==> src/rtl/vram_rd_arbiter.sv <==
// Shares the single VRAM read port between display fetch (slot 0) and host reads (slot 1).
// Build option VRAM_ARB_SLOT_STEAL_EN: a pending host read may use an idle display slot.
module vram_rd_arbiter #(
    parameter int ADDR_W = 13,
    parameter int DATA_W = 8
) (
    input  logic              clk,
    input  logic              nrst,
    input  logic [ADDR_W-1:0] dispAddr,
    input  logic              dispReq,
    output logic [DATA_W-1:0] dispData,
    output logic              dispValid,
    output logic              slot,
    input  logic [ADDR_W-1:0] hostAddr,
    input  logic              hostRdReq,
    output logic              hostBusy,
    output logic [DATA_W-1:0] hostRdData,
    output logic              hostRdValid,
    output logic [ADDR_W-1:0] memAddr,
    output logic              memRdEn,
    input  logic [DATA_W-1:0] memRdData
);

    // Host read FSM
    // state  | meaning
    // H_IDLE | no host read outstanding, requests accepted
    // H_PEND | request latched, waiting for a host-usable slot
    // H_INFL | read issued last cycle, memRdData carries the host byte now
    typedef enum logic [1:0] {
        H_IDLE = 2'd0,
        H_PEND = 2'd1,
        H_INFL = 2'd2
    } host_state_t;

    host_state_t       r_hst;
    host_state_t       w_hst_nxt;

    logic              r_slot;
    logic [ADDR_W-1:0] r_host_addr;
    logic              r_disp_tag;
    logic              r_disp_vld;
    logic [DATA_W-1:0] r_disp_data;
    logic              r_host_vld;
    logic [DATA_W-1:0] r_host_data;

    logic              w_steal;
    logic              w_host_issue;
    logic              w_disp_issue;
    logic              w_host_accept;

`ifdef VRAM_ARB_SLOT_STEAL_EN
    assign w_steal = ~r_slot & ~dispReq & (r_hst == H_PEND);
`else
    assign w_steal = 1'b0;
`endif

    assign w_disp_issue  = ~r_slot & dispReq;
    assign w_host_issue  = (r_slot & (r_hst == H_PEND)) | w_steal;
    assign w_host_accept = (r_hst == H_IDLE) & hostRdReq;

    assign memRdEn = w_disp_issue | w_host_issue;
    assign memAddr = (r_slot | w_steal) ? r_host_addr : dispAddr;

    always_comb begin
        w_hst_nxt = r_hst;
        case (r_hst)
            H_IDLE:  if (hostRdReq) w_hst_nxt = H_PEND;
            H_PEND:  if (w_host_issue) w_hst_nxt = H_INFL;
            H_INFL:  w_hst_nxt = H_IDLE;
            default: w_hst_nxt = H_IDLE;
        endcase
    end

    always_ff @(posedge clk) begin
        if (!nrst) begin
            r_hst <= H_IDLE;
        end else begin
            r_hst <= w_hst_nxt;
        end
    end

    // Tags are cleared by reset, so data returning right after reset is never captured.
    always_ff @(posedge clk) begin
        if (!nrst) begin
            r_slot      <= 1'b0;
            r_host_addr <= '0;
            r_disp_tag  <= 1'b0;
            r_disp_vld  <= 1'b0;
            r_disp_data <= '0;
            r_host_vld  <= 1'b0;
            r_host_data <= '0;
        end else begin
            r_slot     <= ~r_slot;
            r_disp_tag <= w_disp_issue;
            r_disp_vld <= r_disp_tag;
            r_host_vld <= (r_hst == H_INFL);
            if (r_disp_tag) begin
                r_disp_data <= memRdData;
            end
            if (r_hst == H_INFL) begin
                r_host_data <= memRdData;
            end
            if (w_host_accept) begin
                r_host_addr <= hostAddr;
            end
        end
    end

    assign slot        = r_slot;
    assign dispData    = r_disp_data;
    assign dispValid   = r_disp_vld;
    assign hostBusy    = (r_hst != H_IDLE);
    assign hostRdData  = r_host_data;
    assign hostRdValid = r_host_vld;

endmodule

==> config.mk <==
export PLATFORM = asap7
export DESIGN_NAME = vram_rd_arbiter
export DESIGN_NICKNAME = d
export VERILOG_FILES = /design/src/rtl/vram_rd_arbiter.sv
export SDC_FILE = /design/constraint.sdc
export NUM_CORES = 1
export LEC_CHECK = 0
export BUFFER_PORTS_ARGS = -buffer_cell BUFx2_ASAP7_75t_R
export CORE_ASPECT_RATIO = 0.75
export CORE_MARGIN = 1
export CORE_UTILIZATION = 35
export CORNER = BC
export DETAILED_ROUTE_END_ITERATION = 6
export GPL_ROUTABILITY_DRIVEN = 0
export PLACE_DENSITY_LB_ADDON = 0.1
export SYNTH_ARGS = -nofsm -noshare
export SYNTH_HDL_FRONTEND = slang
export SYNTH_SLANG_ARGS = --single-unit
==> constraint.sdc <==
# times in ps, capacitances in fF
create_clock -name clk -period 133 [get_ports clk]
set_clock_uncertainty 5 [all_clocks]
set_input_delay 19.95 -clock clk [delete_from_list [all_inputs] [get_ports clk]]
set_output_delay 19.95 -clock clk [all_outputs]
set_load 0.5 [all_outputs]
==> asap7_excerpts/config.mk <==
# Some lines of asap7/config.mk
# A value set with ?= is a default, which the design's own settings replace.
export DONT_USE_CELLS          = *x1p*_ASAP7* *xp*_ASAP7*
export DONT_USE_CELLS          += SDF* ICG*
export MIN_ROUTING_LAYER       ?= M2
export MIN_CLK_ROUTING_LAYER   ?= M4
export MAX_ROUTING_LAYER       ?= M7
==> asap7_excerpts/tech.lef <==
# Some lines of asap7/lef/asap7_tech_1x_201209.lef
LAYER M1
  TYPE ROUTING ;
  DIRECTION VERTICAL ;
  PITCH 0.036 ;
  WIDTH 0.018 ;
END M1
LAYER M2
  TYPE ROUTING ;
  DIRECTION HORIZONTAL ;
  WIDTH 0.018 ;
  PITCH 0.045 0.036 ;
END M2
LAYER M3
  TYPE ROUTING ;
  DIRECTION VERTICAL ;
  PITCH 0.036 ;
  WIDTH 0.018 ;
END M3
LAYER M4
  TYPE ROUTING ;
  DIRECTION HORIZONTAL ;
  PITCH 0.048 ;
  WIDTH 0.024 ;
END M4
LAYER M5
  TYPE ROUTING ;
  DIRECTION VERTICAL ;
  PITCH 0.048 ;
  WIDTH 0.024 ;
END M5
LAYER M6
  TYPE ROUTING ;
  DIRECTION HORIZONTAL ;
  PITCH 0.064 ;
  WIDTH 0.032 ;
END M6
LAYER M7
  TYPE ROUTING ;
  DIRECTION VERTICAL ;
  PITCH 0.064 ;
  WIDTH 0.032 ;
  TYPE ROUTING ;
  DIRECTION VERTICAL ;
END M7
# Some lines of asap7/lef/asap7sc7p5t_28_R_1x_220121a.lef
SITE asap7sc7p5t
  CLASS CORE ;
  SIZE 0.054 BY 0.270 ;
END asap7sc7p5t
==> asap7_excerpts/setRC.tcl <==
# Some lines of asap7/setRC.tcl
# Resistance in kohm and capacitance in fF, per um of wire. Final timing uses extracted values instead.
set_layer_rc -layer M2 -resistance 4.62311E-02 -capacitance 1.84542E-01
set_layer_rc -layer M3 -resistance 3.63251E-02 -capacitance 1.53955E-01
set_layer_rc -layer M4 -resistance 2.03083E-02 -capacitance 1.89434E-01
set_layer_rc -layer M5 -resistance 1.93005E-02 -capacitance 1.71593E-01
set_layer_rc -layer M6 -resistance 1.18619E-02 -capacitance 1.76146E-01
set_layer_rc -layer M7 -resistance 1.25311E-02 -capacitance 1.47030E-01
set_wire_rc -signal -resistance 3.23151E-02 -capacitance 1.73323E-01
set_wire_rc -clock -resistance 5.13971E-02 -capacitance 1.44549E-01
==> asap7_excerpts/cells.lib <==
/* An excerpt, not the whole library; the values are those that the flow read. It holds, for a
   selection of cell families, the type with the most total area after synthesis of run 1. It also
   covers part of the worst setup path after layout of run 1. Delay tables are given for some arcs
   of that path, cut to the rows and columns near its slews and loads. Where several tables fit an
   arc's edges, the slowest sets its delay; tables that set no delay on this path are left out. The
   other tables are samples, cut to their first index points. Units and nominal conditions, the same
   in each file, are given once. Other cells, attributes and tables are omitted. */
/* asap7/lib/NLDM/asap7sc7p5t_AO_RVT_FF_nldm_211120.lib.gz */
library (asap7sc7p5t_AO_RVT_FF_nldm_211120) {
  delay_model : table_lookup;
  capacitive_load_unit (1,ff);
  leakage_power_unit : "1pW";
  time_unit : "1ps";
  voltage_unit : "1V";
  nom_temperature : 0;
  nom_voltage : 0.77;
  operating_conditions (PVT_0P77V_0C) {
    process : 1;
    temperature : 0;
    voltage : 0.77;
  }
  lu_table_template (delay_template_7x7_x1) {
    variable_1 : input_net_transition;
    variable_2 : total_output_net_capacitance;
  }
  cell (AO21x1_ASAP7_75t_R) {
    area : 0.08748;
    leakage_power () {
      value : 82.0151;
    }
    pin (Y) {
      direction : output;
      function : "(A1 * A2) + (B)";
      timing () {
        related_pin : "B";
        timing_sense : positive_unate;
        timing_type : combinational;
        when : "(!A1 * A2)";
        cell_fall (delay_template_7x7_x1) {
          index_1 ("5, 10, 20");
          index_2 ("0.72, 1.44, 2.88");
          values ( \
            "14.9859, 17.1689, 20.9613", \
            "16.1007, 18.2854, 22.0666", \
            "18.1893, 20.3957, 24.1997" \
          );
        }
      }
    }
    pin (A1) {
      direction : input;
      capacitance : 0.620008;
      rise_capacitance : 0.620008;
      fall_capacitance : 0.611597;
    }
    pin (A2) {
      direction : input;
      capacitance : 0.634173;
      rise_capacitance : 0.634173;
      fall_capacitance : 0.634001;
    }
    pin (B) {
      direction : input;
      capacitance : 0.634463;
      rise_capacitance : 0.626818;
      fall_capacitance : 0.634463;
    }
  }
}
/* asap7/lib/NLDM/asap7sc7p5t_INVBUF_RVT_FF_nldm_220122.lib.gz */
library (asap7sc7p5t_INVBUF_RVT_FF_nldm_211120) {
  lu_table_template (delay_template_7x7_x1) {
    variable_1 : input_net_transition;
    variable_2 : total_output_net_capacitance;
  }
  cell (BUFx3_ASAP7_75t_R) {
    area : 0.08748;
    pin (Y) {
      direction : output;
      function : "A";
      timing () {
        related_pin : "A";
        timing_sense : positive_unate;
        timing_type : combinational;
        cell_fall (delay_template_7x7_x1) {
          index_1 ("5, 10");
          index_2 ("1.44, 2.88, 5.76");
          values ( \
            "12.1753, 13.7857, 16.5021", \
            "13.7892, 15.4008, 18.1104" \
          );
        }
      }
    }
    pin (A) {
      direction : input;
      capacitance : 0.693513;
      rise_capacitance : 0.693366;
      fall_capacitance : 0.693513;
    }
  }
  cell (BUFx6f_ASAP7_75t_R) {
    area : 0.1458;
    pin (Y) {
      direction : output;
      function : "A";
      timing () {
        related_pin : "A";
        timing_sense : positive_unate;
        timing_type : combinational;
        cell_rise (delay_template_7x7_x1) {
          index_1 ("20, 40");
          index_2 ("5.76, 11.52");
          values ( \
            "17.0001, 19.9247", \
            "20.5212, 23.5191" \
          );
        }
      }
    }
    pin (A) {
      direction : input;
      capacitance : 1.33316;
      rise_capacitance : 1.33316;
      fall_capacitance : 1.32962;
    }
  }
}
/* asap7/lib/NLDM/asap7sc7p5t_OA_RVT_FF_nldm_211120.lib.gz */
library (asap7sc7p5t_OA_RVT_FF_nldm_211120) {
  power_lut_template (power_template_7x7_x1) {
    variable_1 : input_transition_time;
    variable_2 : total_output_net_capacitance;
  }
  cell (OA211x2_ASAP7_75t_R) {
    area : 0.11664;
    leakage_power () {
      value : 109.87;
    }
    pin (Y) {
      direction : output;
      function : "(A1 * B * C) + (A2 * B * C)";
      internal_power () {
        related_pin : "C";
        when : "(!A1 * A2 * B)";
        rise_power (power_template_7x7_x1) {
          index_1 ("5, 10");
          index_2 ("1.44, 2.88, 5.76");
          values ( \
            "0.241871, 0.248194, 0.257926", \
            "0.239628, 0.245737, 0.255553" \
          );
        }
      }
    }
    pin (A1) {
      direction : input;
      capacitance : 0.541166;
      rise_capacitance : 0.536639;
      fall_capacitance : 0.541166;
    }
    pin (A2) {
      direction : input;
      capacitance : 0.570419;
      rise_capacitance : 0.570067;
      fall_capacitance : 0.570419;
    }
    pin (B) {
      direction : input;
      capacitance : 0.437017;
      rise_capacitance : 0.437017;
      fall_capacitance : 0.430291;
    }
    pin (C) {
      direction : input;
      capacitance : 0.447261;
      rise_capacitance : 0.447261;
      fall_capacitance : 0.439142;
    }
  }
}
/* asap7/lib/NLDM/asap7sc7p5t_SIMPLE_RVT_FF_nldm_211120.lib.gz */
library (asap7sc7p5t_SIMPLE_RVT_FF_nldm_250407) {
  lu_table_template (delay_template_7x7) {
    variable_1 : input_net_transition;
    variable_2 : total_output_net_capacitance;
  }
  cell (NAND2x1_ASAP7_75t_R) {
    area : 0.08748;
    cell_leakage_power : 73.0228;
    leakage_power () {
      value : 73.0228;
    }
    pin (Y) {
      direction : output;
      function : "(!A) + (!B)";
    }
    pin (A) {
      direction : input;
      capacitance : 1.07898;
      rise_capacitance : 1.07898;
      fall_capacitance : 1.04531;
    }
    pin (B) {
      direction : input;
      capacitance : 1.08055;
      rise_capacitance : 1.07894;
      fall_capacitance : 1.08055;
    }
  }
  cell (NOR2x1_ASAP7_75t_R) {
    area : 0.08748;
    cell_leakage_power : 45.8729;
    leakage_power () {
      value : 45.8729;
    }
    pin (Y) {
      direction : output;
      function : "(!A * !B)";
      timing () {
        related_pin : "B";
        timing_sense : negative_unate;
        timing_type : combinational;
        cell_fall (delay_template_7x7) {
          index_1 ("10, 20");
          index_2 ("0.72, 1.44, 2.88");
          values ( \
            "7.09374, 9.07232, 12.5792", \
            "8.81029, 11.4265, 15.6103" \
          );
        }
      }
    }
    pin (A) {
      direction : input;
      capacitance : 1.08944;
      rise_capacitance : 1.05275;
      fall_capacitance : 1.08944;
    }
    pin (B) {
      direction : input;
      capacitance : 1.10419;
      rise_capacitance : 1.10419;
      fall_capacitance : 1.10223;
    }
  }
}
/* asap7/lib/NLDM/asap7sc7p5t_SEQ_RVT_FF_nldm_220123.lib */
library (asap7sc7p5t_SEQ_RVT_FF_nldm_220123) {
  lu_table_template (delay_template_7x7) {
    variable_1 : input_net_transition;
    variable_2 : total_output_net_capacitance;
  }
  power_lut_template (passive_power_template_7x1) {
    variable_1 : input_transition_time;
  }
  cell (DFFHQNx1_ASAP7_75t_R) {
    area : 0.2916;
    leakage_power () {
      value : 150.698;
    }
    pin (QN) {
      direction : output;
      function : "IQN";
    }
    pin (CLK) {
      direction : input;
      capacitance : 0.52201;
      rise_capacitance : 0.517449;
      fall_capacitance : 0.52201;
      internal_power () {
        when : "(!D * !QN)";
        fall_power (passive_power_template_7x1) {
          index_1 ("5, 10");
          values ( \
            "0.729938, 0.724046" \
          );
        }
      }
    }
    pin (D) {
      direction : input;
      capacitance : 0.62135;
      rise_capacitance : 0.62135;
      fall_capacitance : 0.619256;
    }
    ff (IQN,IQNN) {
      clocked_on : "CLK";
      next_state : "!D";
    }
  }
  cell (DFFHQNx2_ASAP7_75t_R) {
    area : 0.30618;
    pin (QN) {
      direction : output;
      function : "IQN";
      timing () {
        related_pin : "CLK";
        timing_sense : non_unate;
        timing_type : rising_edge;
        cell_rise (delay_template_7x7) {
          index_1 ("10, 20, 40, 80");
          index_2 ("1.44, 2.88, 5.76");
          values ( \
            "40.9389, 44.7913, 50.9558", \
            "43.5267, 47.3786, 53.5183", \
            "47.2823, 51.1412, 57.2802", \
            "52.1248, 55.9769, 62.1195" \
          );
        }
      }
    }
    pin (CLK) {
      direction : input;
      capacitance : 0.521959;
      rise_capacitance : 0.517415;
      fall_capacitance : 0.521959;
    }
    pin (D) {
      direction : input;
      capacitance : 0.621553;
      rise_capacitance : 0.621553;
      fall_capacitance : 0.619432;
    }
    ff (IQN,IQNN) {
      clocked_on : "CLK";
      next_state : "!D";
    }
  }
}
### Use of the excerpt's cells after synthesis of run 1

Instances and area:

| cell type | count | area (sq um) |
|---|---|---|
| DFFHQNx1 | 35 | 10.206 |
| OA211x2 | 29 | 3.383 |
| AO21x1 | 14 | 1.225 |
| NAND2x1 | 14 | 1.225 |
| NOR2x1 | 14 | 1.225 |
| BUFx6f | 2 | 0.292 |
| other types (8) | 57 | 4.141 |
| all cells | 165 | 21.695 |

### Worst setup path after layout of run 1, arc by arc

Loads are pin plus wire capacitance. Wire resistance can move a delay away from a plain table lookup.

| launch | value |
|---|---|
| path type | register to output |
| clock arrival at the launching flip-flop | 36.9 ps |

Arc by arc:

| cell type | timing arc | edges | input wire delay (ps) | slew at the input (ps) | load (fF) | cell delay (ps) |
|---|---|---|---|---|---|---|
| DFFHQNx2 | CLK to QN | rise to rise | 0.0 | 22.9 | 5.45 | 53.2 |
| BUFx6f | A to Y | rise to rise | 0.4 | 28.7 | 9.47 | 20.1 |
| NOR2x1 | B to Y | rise to fall | 1.1 | 14.3 | 0.68 | 7.7 |
| AO21x1 | B to Y | fall to fall | 0.1 | 11.4 | 0.85 | 16.8 |
| BUFx3 | A to Y | fall to fall | 0.1 | 7.8 | 0.91 | 12.5 |

| at the end point | value |
|---|---|
| data arrival time | 148.8 ps |
| required time | 108.0 ps |
| slack | -40.8 ps |

==> results of run 1 <==
-- cell families after synthesis --
| logic type | after synthesis |
|---|---|
| buffers and inverters | 33 |
| and+or+nand+nor | 53 |
| AOI/OAI and AO/OA | 44 |
| DFF | 35 |
-- power by group through the flow --
stage	sequential, mW	combinational (mW)	clock, mW
after floorplan	0.457	0.106	0
after global placement	0.460	0.174	0
after detailed placement	0.460	0.174	0
after CTS	0.445	0.198	0.255
after global routing	0.446	0.216	0.265
final	0.445	0.206	0.249
-- flip-flops by register name, summed over array words and instances, names as in the netlist --
| name | cells |
|---|---|
| dispData | 8 |
| dispValid | 1 |
| hostRdData | 8 |
| hostRdValid | 1 |
| r_disp_tag | 1 |
| r_host_addr | 13 |
| r_hst | 2 |
| slot | 1 |
-- stage by stage --
step	area (um2)	utilization [%]	power (mW)	setup TNS, ps	cells
2_1_floorplan	21.7	-	0.563	-83.2	165
5_1_grt	31.7	54.2	0.927	-983	313
6_report	31.7	54.2	0.900	-808	313
3_3_place_gp	28.5	48.8	0.634	-104	283
4_1_cts	31.1	53.2	0.898	-698	311
3_5_place_dp	28.5	48.8	0.634	-117	283
-- worst max-delay path by stage --
| stage | startpoint | cells after the start | endpoint |
|---|---|---|---|
| finish | slot | 4 | memAddr[6] |
| global placement | r_hst[0] | 3 | hostRdData[0] |
| detailed placement | r_hst[0] | 3 | hostRdData[0] |
| CTS | slot | 4 | memRdEn |
| floorplan | r_hst[1] | 4 | r_host_addr[10] |
| global route | slot | 4 | memAddr[6] |
-- critical path, delay by kind of cell, from the launching register on --
family	cells	cell delay [ps]
DFF	1	53
AOI/OAI and AO/OA	1	17
buffers and inverters	2	33
and+or+nand+nor	1	8
-- repair_timing --
action	4_1_cts	5_1_grt
cloned	4	1
pin swaps	5	1
setup buffers	2	2
setup endpoints to repair	29	37
resized for setup	15	16
endpoints found under the hold margin	14	0
hold buffers	15	0
-- layout make-up --
class	count	area [um2]	share of cell area, %
Timing Repair Buffer	104	8.47	26.7
Tap cell	48	1.40	4.42
Sequential cell	35	10.2	32.4
Clock buffer	7	0.714	2.25
Inverter	22	1.02	3.22
Multi-Input combinational cell	97	9.83	31.0
-- per-layer routing --
metal	routed length [um]	up-vias	GRT usage (%)
M1	-	746	-
M2	220	909	14.7
M3	198	97	10.6
M4	48	46	3.42
M5	36	0	3.46
M6	0	0	0
M7	0	-	0
-- cell usage in the layout, fill, tap and decap left out, drive strengths merged --
master,n
OA211,29
AND2,4
NOR2,14
INV,22
NAND2,14
AND3,4
AO22,1
NAND3,1
BUF,111
DFFHQN,35
AO21,14
OR3,8
OR2,8
==> metrics.log, run 1 <==
[metrics] violation count after the first detailed-routing iteration: 45
[metrics] dominant register cell in the synthesized netlist: DFFHQNx1
[metrics] count leader, synth: DFFHQNx1
[metrics] static leakage power: between 20 and 25 nW
[metrics] category of the worst setup path launch point: flop
[metrics] clock insertion delay at the later pin of the skew report: 37 ps
[metrics] DP Worst Slack: -10.9 ps
[metrics] count of clock tree sinks: 35
[metrics] Worst Hold Path Cells: 3
[metrics] switching power share of the total: approximately a quarter
[metrics] f_max: 5750 MHz
[metrics] simple-gate area share of the yosys netlist: 22.3%
[metrics] post-synthesis net count: 203
[metrics] worst slew pin tran: 44.6 ps
[metrics] ratio of cells with drive above 1 in the final layout: 60.8%
[metrics] largest voltage drop on the vdd net: 0.00632 V
[metrics] setup ws final: -40.8 ps
[metrics] largest family of logic cells by synthesized area: simple AND/OR/NAND/NOR gates
[metrics] fraction of power consumed by the clock network: 27.7%
[metrics] worst slew margin relative to its limit: 86.1%
[metrics] endpoint type of the worst setup path: output port
[metrics] complex-gate fraction of the synthesized area: 21.8%
[metrics] Register-to-Register Setup Slack: -15 ps
[metrics] portion of the clock cycle consumed by the worst path in the final layout: 131%
[metrics] reg-to-reg endpoint: r_host_addr[12]
[metrics] final wirelength: 503 um
[metrics] HPWL after detailed placement: roughly 340 um
[metrics] violations in the final reports: setup timing
[metrics] max cap viols: 0
[metrics] Hold Fails Final Rpt: 0
[metrics] largest net degree at the start of global routing: 22
[metrics] wire length of the first global-routing pass: 791 um
[metrics] Die X: approximately 11 um
[metrics] # H-tree levels: 2
[metrics] synth-to-layout area growth: 46.0%
[metrics] floorplan core area: 58.4 um2
[metrics] routed via count: 1,798
[metrics] type of the tightest min-delay check: in -> reg
[metrics] IO Count: 72
[metrics] clock slew seen by the registers of the worst setup and hold paths: 23 ps
[metrics] slowest stage cell on the critical path: DFFHQNx2
[metrics] summed instance area of the synthesized netlist: 21.7 um2
[metrics] worst min-delay path endpoint: r_host_addr[7]
[metrics] count of antenna-violating nets left after detailed routing: 0
[metrics] start point of the worst hold path: hostAddr[7]
[metrics] final critical path time including I/O delays and setup: between 150 and 200 ps
[metrics] source of the worst register-to-register timing path: r_hst[0]
[metrics] Via density: around 5.7
[metrics] largest fanout on the critical path: 7
[metrics] gr usage total: between 6 and 7%
[metrics] share of the synthesized area in the top cell type: 47.0%
[metrics] fill cell count: between 300 and 400
[metrics] TritonCTS clock tree: done
[metrics] setup repair after global routing missed its margin: true
[metrics] final-report max-slew violation count: 0
[metrics] die area: 97.8 um2
[metrics] result of the run: finished with violations
[metrics] number of inserted diodes: 0
[metrics] Post-Syn Area per Cell: 0.131 um2
[metrics] Yosys reg bits: 35
[metrics] proportion of synthesized flip-flops having asynchronous set or reset: 0%
[metrics] post-synthesis instance total: between 150 and 200
[metrics] Slowest Stage Delay on Critical Path: 53 ps
[metrics] fraction of synthesized cell area in xor and xnor cells: 0%
[metrics] CTS Buffer Depth: 2
[metrics] effective utilization at floorplan: 37.1%
[metrics] TritonCTS buffer count: 5
[metrics] final routed wire length divided by cell count: roughly 1.6 um
[metrics] arrival time at the worst endpoint: 149 ps
[metrics] sequential share of the synthesized area: 47.0%
[metrics] worst path cell trace: BUFx6f, NOR2x1, AO21x1, BUFx3
[metrics] part of the total power dissipated in combinational logic: between 20 and 25%
[metrics] total power per unit cell area: 28,400 nW/um2
[metrics] overflow left after global routing: 0
[metrics] Netlist cell types: 14
[metrics] count of input and output buffers: 71
[metrics] fraction of power consumed by sequential logic: 49.4%
[metrics] WS Path Type: reg -> out
[metrics] die extent in y: between 8 and 9 um
[metrics] Warnings, synthesis: 1
[metrics] top cells by count, synth: DFFHQNx1, OA211x2, INVx1
[metrics] Pre-antenna DRT Iters: 4
[metrics] required time worst endpoint: 108 ps
[metrics] cell type with the highest aggregate area in the netlist: DFFHQNx1
[metrics] number of core rows: 24
[metrics] net switching power: between 0.2 and 0.25 mW
[metrics] number of DRC violations after detailed routing: 0
[metrics] total internal power: 0.672 mW
[metrics] fraction of the mapped netlist area in adder cells: 0%
[metrics] final number of setup-violating endpoints: 29
[metrics] Hold Slack: 6.91 ps
[metrics] Area contributors post-synth: DFFHQNx1, OA211x2, AO21x1
[metrics] number of cell instances on the worst register-to-register path: 6
[metrics] net count of the finished layout: around 300
[metrics] library cell used as clock root buffer: BUFx2
[metrics] number of global-route vias before repair: 1,751
(Power assumes the default switching activity.)
==> run 2, diff against run 1 <==
--- a/config.mk
+++ b/config.mk
@@ -12,6 +12,7 @@
 export CORNER = BC
 export DETAILED_ROUTE_END_ITERATION = 6
 export GPL_ROUTABILITY_DRIVEN = 0
+export HOLD_SLACK_MARGIN = 8.0
 export PLACE_DENSITY_LB_ADDON = 0.1
 export SYNTH_ARGS = -nofsm -noshare
 export SYNTH_HDL_FRONTEND = slang
==> metrics.log, run 2 (same netlist as run 1, synthesis figures left out) <==
[metrics] result of the run: finished with violations
[metrics] violations in the final reports: setup timing
[metrics] most congested layer reported by global routing: M2
[metrics] IO Count: 72 (unchanged)
[metrics] count of antenna-violating nets left after detailed routing: 0 (unchanged)
[metrics] start point of the worst hold path: memRdData[7]
[metrics] M2 wire length: 222 um (+0.91%)
[metrics] final number of setup-violating endpoints: 29 (unchanged)
[metrics] register ranked first by flip-flop count: r_host_addr
[metrics] synth-to-layout area growth: 51.1%
[metrics] source of the worst register-to-register timing path: r_hst[0]
[metrics] Register-to-Register Setup Slack: -15 ps (about the same)
[metrics] violation count after the first detailed-routing iteration: 44 (-2.2%)
[metrics] count of clock tree sinks: 35 (unchanged)
[metrics] Pre-antenna DRT Iters: 4 (unchanged)
[metrics] number of core rows: 24 (unchanged)
[metrics] M3 Wirelength: 209 um (+5.6%)
[metrics] category of the worst setup path launch point: flop
[metrics] worst slew margin relative to its limit: 86.1% (about the same)
[metrics] M3 Resource Use GR: 11.2% (+0.65 points)
[metrics] DP Worst Slack: -10.9 ps (unchanged)
[metrics] max reg flops: 13 (unchanged)
[metrics] # H-tree levels: 2 (unchanged)
[metrics] Via density: 5.66 (-1.5%)
[metrics] setup ws final: -41.4 ps (-0.589 ps)
[metrics] net count of the finished layout: 318 (+5.0%)
[metrics] routed via count: 1,856 (+3.2%)
[metrics] final wirelength: 515 um (+2.4%)
[metrics] required time worst endpoint: 108 ps (about the same)
[metrics] M4 wire len: 47 um (-2.1%)
[metrics] total power per unit cell area: 27,800 nW/um2 (-2.3%)
[metrics] number of global-route vias before repair: 1,805 (+3.1%)
[metrics] portion of the clock cycle consumed by the worst path in the final layout: 131% (+0.44 points)
[metrics] Hold Slack: 13.2 ps (+6.31 ps)
[metrics] number of inserted diodes: 0 (unchanged)
[metrics] setup repair after global routing missed its margin: true
[metrics] overflow left after global routing: 0 (unchanged)
[metrics] gr usage total: 6.64% (+0.17 points)
[metrics] endpoint type of the worst setup path: output port
[metrics] worst slew pin tran: 44.6 ps (-0.000793 ps)
[metrics] Power, Total: 0.910 mW (+1.0%)
[metrics] wire length of the first global-routing pass: 813 um (+2.8%)
[metrics] library cell used as clock root buffer: BUFx2
[metrics] effective utilization at floorplan: 37.1% (unchanged)
[metrics] area occupied by multi-input gates: 9.83 um2 (unchanged)
[metrics] highest-count cells in the layout ignoring fill and taps: BUFx2, DFFHQNx1, OA211x2, INVx1, AO21x1
[metrics] HPWL after detailed placement: 343 um (unchanged)
[metrics] TritonCTS buffer count: 5 (unchanged)
[metrics] type of the tightest min-delay check: in -> reg
[metrics] largest fanout on the critical path: 7 (unchanged)
[metrics] final-report max-slew violation count: 0 (unchanged)
[metrics] max cap viols: 0 (unchanged)
[metrics] largest net degree at the start of global routing: 22 (unchanged)
[metrics] count of input and output buffers: 71 (unchanged)
[metrics] number of DRC violations after detailed routing: 0 (unchanged)
[metrics] clock slew seen by the registers of the worst setup and hold paths: 24 ps (about the same)
[metrics] largest voltage drop on the vdd net: 0.00638 V (+1.0%)
[metrics] final critical path time including I/O delays and setup: 174 ps (+0.589 ps)
[metrics] register cell area after layout: 10.2 um2 (unchanged)
[metrics] Setup crit start: slot
[metrics] TritonCTS clock tree: done
[metrics] CTS Buffer Depth: 2 (unchanged)
[metrics] WS Path Type: reg -> out
[metrics] ratio of cells with drive above 1 in the final layout: 62.9% (+2.1 points)
[metrics] die extent in y: 8.82 um (unchanged)
[metrics] fill cell count: 357 (+1.7%)
[metrics] f_max: 5740 MHz (-0.34%)
[metrics] Global Route M4 Usage: 3.38% (-0.041 points)
[metrics] Hold Fails Final Rpt: 0 (unchanged)
[metrics] most common cell after layout, fill and taps aside: BUFx2
[metrics] clock insertion delay at the later pin of the skew report: 37 ps (about the same)
[metrics] M2 Track Usage GR: 14.9% (+0.23 points)
[metrics] floorplan core area: 58.4 um2 (unchanged)
[metrics] die area: 97.8 um2 (unchanged)
[metrics] final routed wire length divided by cell count: 1.57 um (-2.3%)
[metrics] arrival time at the worst endpoint: 149 ps (about the same)
[metrics] Die X: 11.1 um (unchanged)
[metrics] static leakage power: 21.1 nW (+3.2%)
==> run 2: cell types whose count changed in the layout (fill, tap and decap cells not counted), sizes merged <==
cell  delta
BUF     +15
==> run 2: final cells by class <==
cell class / instances / area share (%)
clock buffer: 7 / 2.18
inverter: 22 / 3.11
multi-input combinational: 97 / 30.0
sequential: 35 / 31.3
tap: 48 / 4.27
timing repair buffer: 119 / 29.2
==> run 2: worst paths after layout <==
path                     endpoint  depth (start not counted)
setup / recovery       memAddr[7]                          3
hold / removal      hostRdData[7]                          3
setup reg to reg  r_host_addr[12]                          6
hold reg to reg       dispData[4]                          2
==> run 2: critical path, cell delays in order, from the launching register on <==
cell and delay, ps:
DFFHQNx2 55, BUFx2 26, AO21x1 18, BUFx2 13
==> run 2: through the flow <==
stage | setup TNS, ps | util, % | cells | area (um2)
global placement | -104 | 48.8 | 283 | 28.5
floorplan | -83.2 | - | 165 | 21.7
detailed placement | -117 | 48.8 | 283 | 28.5
finish | -813 | 56.1 | 328 | 32.8
CTS | -698 | 55.1 | 326 | 32.2
global route | -985 | 56.1 | 328 | 32.8
==> run 2: what timing repair did <==
item / in CTS / in global routing
pin swaps: 5 / 1
gates resized for setup: 15 / 16
setup buffers: 2 / 2
endpoints found under the hold margin: 18 / 0
hold buffers: 30 / 0
cloned: 4 / 1
setup endpoints to repair: 29 / 37
==> run 2: layer usage <==
layer  share of wire (%)  vias up
M2                    43      941
M4                   9.1       46
M3                    41       93
M5                   6.8        0
M6                     0        0
M1                     -      776
M7                     0        -
==> run 2: report_power, final <==
part / switching [mW] / total (mW) / internal (mW)
combinational: 0.0834 / 0.216 / 0.133
clock: 0.130 / 0.249 / 0.119
sequential: 0.0174 / 0.445 / 0.427
total: 0.230 / 0.910 / 0.679
==> run 3, diff against run 2 <==
--- a/config.mk
+++ b/config.mk
@@ -8,7 +8,7 @@
 export BUFFER_PORTS_ARGS = -buffer_cell BUFx2_ASAP7_75t_R
 export CORE_ASPECT_RATIO = 0.75
 export CORE_MARGIN = 1
-export CORE_UTILIZATION = 35
+export CORE_UTILIZATION = 37
 export CORNER = BC
 export DETAILED_ROUTE_END_ITERATION = 6
 export GPL_ROUTABILITY_DRIVEN = 0
==> metrics.log, run 3 (same netlist as run 1, synthesis figures left out) <==
[metrics] result of the run: finished with violations
[metrics] violations in the final reports: setup timing
[metrics] static leakage power: 22.2 nW (+5.2%)
[metrics] Via density: 5.99 (+5.9%)
[metrics] total power per unit cell area: 26,000 nW/um2 (-6.4%)
[metrics] HPWL after detailed placement: 328 um (-4.5%)
[metrics] final-report max-slew violation count: 0 (unchanged)
[metrics] worst slew margin relative to its limit: 75.6% (-10 points)
[metrics] area of all placed cells without fillers: 33.2 um2 (+1.2%)
[metrics] type of the tightest min-delay check: in -> reg
[metrics] final wirelength: 522 um (+1.4%)
[metrics] final instance count without filler cells: 330 (+0.61%)
[metrics] most common cell after layout, fill and taps aside: BUFx2
[metrics] largest fanout on the critical path: 8 (+1)
[metrics] worst slew pin tran: 78.1 ps (+33.6 ps)
[metrics] Power, Total: 0.862 mW (-5.3%)
[metrics] Hold Fails Final Rpt: 0 (unchanged)
[metrics] Pre-antenna DRT Iters: 2 (-2)
[metrics] library cell used as clock root buffer: BUFx2
[metrics] final routed wire length divided by cell count: 1.58 um (+0.74%)
[metrics] wire length of the first global-routing pass: 790 um (-2.8%)
[metrics] clock slew seen by the registers of the worst setup and hold paths: 21 ps (-3 ps)
[metrics] IO Count: 72 (unchanged)
[metrics] CTS Buffer Depth: 2 (unchanged)
[metrics] net count of the finished layout: 320 (+0.63%)
[metrics] die area: 93.6 um2 (-4.3%)
[metrics] clock insertion delay at the later pin of the skew report: 37 ps (about the same)
[metrics] count of antenna-violating nets left after detailed routing: 0 (unchanged)
[metrics] TritonCTS buffer count: 5 (unchanged)
[metrics] arrival time at the worst endpoint: 151 ps (about the same)
[metrics] number of core rows: 24 (unchanged)
[metrics] required time worst endpoint: 108 ps (about the same)
[metrics] synth-to-layout area growth: 52.8%
[metrics] gr usage total: 6.49% (-0.15 points)
[metrics] Die X: 10.8 um (-2.3%)
[metrics] count of clock tree sinks: 35 (unchanged)
[metrics] floorplan core area: 57.0 um2 (-2.4%)
[metrics] number of global-route vias before repair: 1,823 (+1.0%)
[metrics] largest net degree at the start of global routing: 36 (+64%)
[metrics] category of the worst setup path launch point: flop
[metrics] max cap viols: 0 (unchanged)
[metrics] # H-tree levels: 2 (unchanged)
[metrics] number of inserted diodes: 0 (unchanged)
[metrics] largest voltage drop on the vdd net: 0.00550 V (-14%)
[metrics] WS Path Type: reg -> out
[metrics] routed via count: 1,978 (+6.6%)
[metrics] count of input and output buffers: 71 (unchanged)
[metrics] f_max: 5690 MHz (-0.72%)
[metrics] highest-count cells in the layout ignoring fill and taps: BUFx2, DFFHQNx1, OA211x2, INVx1, BUFx3
[metrics] effective utilization at floorplan: 38.0% (+0.91 points)
[metrics] # placed instances: 282 (-0.35%)
[metrics] violation count after the first detailed-routing iteration: 39 (-11%)
[metrics] setup ws final: -42.6 ps (-1.26 ps)
[metrics] endpoint type of the worst setup path: output port
[metrics] register ranked first by flip-flop count: r_host_addr
[metrics] number of DRC violations after detailed routing: 0 (unchanged)
[metrics] TritonCTS clock tree: done
[metrics] portion of the clock cycle consumed by the worst path in the final layout: 132% (+0.95 points)
[metrics] setup repair after global routing missed its margin: true
[metrics] cell area reported after detailed placement: 28.4 um2 (-0.51%)
[metrics] ratio of cells with drive above 1 in the final layout: 62.8% (-0.091 points)
[metrics] final critical path time including I/O delays and setup: 176 ps (+1.26 ps)
[metrics] share of the core filled with cells: 58.1% (+2.0 points)
[metrics] final number of setup-violating endpoints: 39 (+34%)
[metrics] overflow left after global routing: 0 (unchanged)
[metrics] max reg flops: 13 (unchanged)
[metrics] Hold Slack: 12.3 ps (-0.871 ps)
[metrics] die extent in y: 8.63 um (-2.1%)
==> run 3: changes by cell type in the layout (fill, tap and decap cells not counted), sizes merged <==
cell / before / now
BUF: 126 / 128
==> run 3: worst max-delay path: stages (launching register included) <==
cell	delay (ps)
DFFHQNx1	50
BUFx10	24
NOR2x1	10
AO21x1	16
BUFx2	13
==> run 3: cell type report <==
class | instances | area [um2]
fill | 337 | 23.9
timing repair buffer | 121 | 10.3
sequential | 35 | 10.2
multi-input combinational | 97 | 9.75
tap | 48 | 1.40
inverter | 22 | 0.991
clock buffer | 7 | 0.510
==> run 3: what timing repair did <==
| item | CTS | global route |
|---|---|---|
| pin swaps | 2 | 13 |
| setup endpoints to repair | 20 | 38 |
| gates resized for setup | 19 | 23 |
| hold buffers | 26 | 2 |
| cloned | 2 | 4 |
| setup buffers | 4 | 5 |
| endpoints found under the hold margin | 14 | 2 |
==> run 3: path summary, 6_finish.rpt <==
path | to | slack, ps | startpoint | depth (start not counted)
setup / recovery | memAddr[10] | -43 | slot | 4
hold / removal | r_disp_tag | 12 | dispReq | 4
setup reg to reg | r_hst[0] | -18 | slot | 6
hold reg to reg | dispData[2] | 47 | dispData[2] | 2
==> run 3: report_power, final <==
part           internal (mW)  switching [mW]  leakage [nW]  total, mW
registers              0.427          0.0172          5.76      0.444
clock network         0.0700           0.125         0.304      0.195
logic                  0.137          0.0845          16.1      0.222
total                  0.635           0.227          22.2      0.862
==> run 3: routing by layer <==
metal	GRT usage [%]	wire [um]
M7	0	0
M6	0	0
M5	3.74	40
M4	3.12	45
M3	10.9	214
M2	14.4	221
==> run 3: per-stage QoR <==
step	TNS [ps]	worst slack [ps]
after floorplan	-83.2	-6.92
after global placement	-76.2	-5.22
after detailed placement	-77.9	-5.53
after CTS	-638	-44.6
after global routing	-948	-47.5
final	-802	-42.6
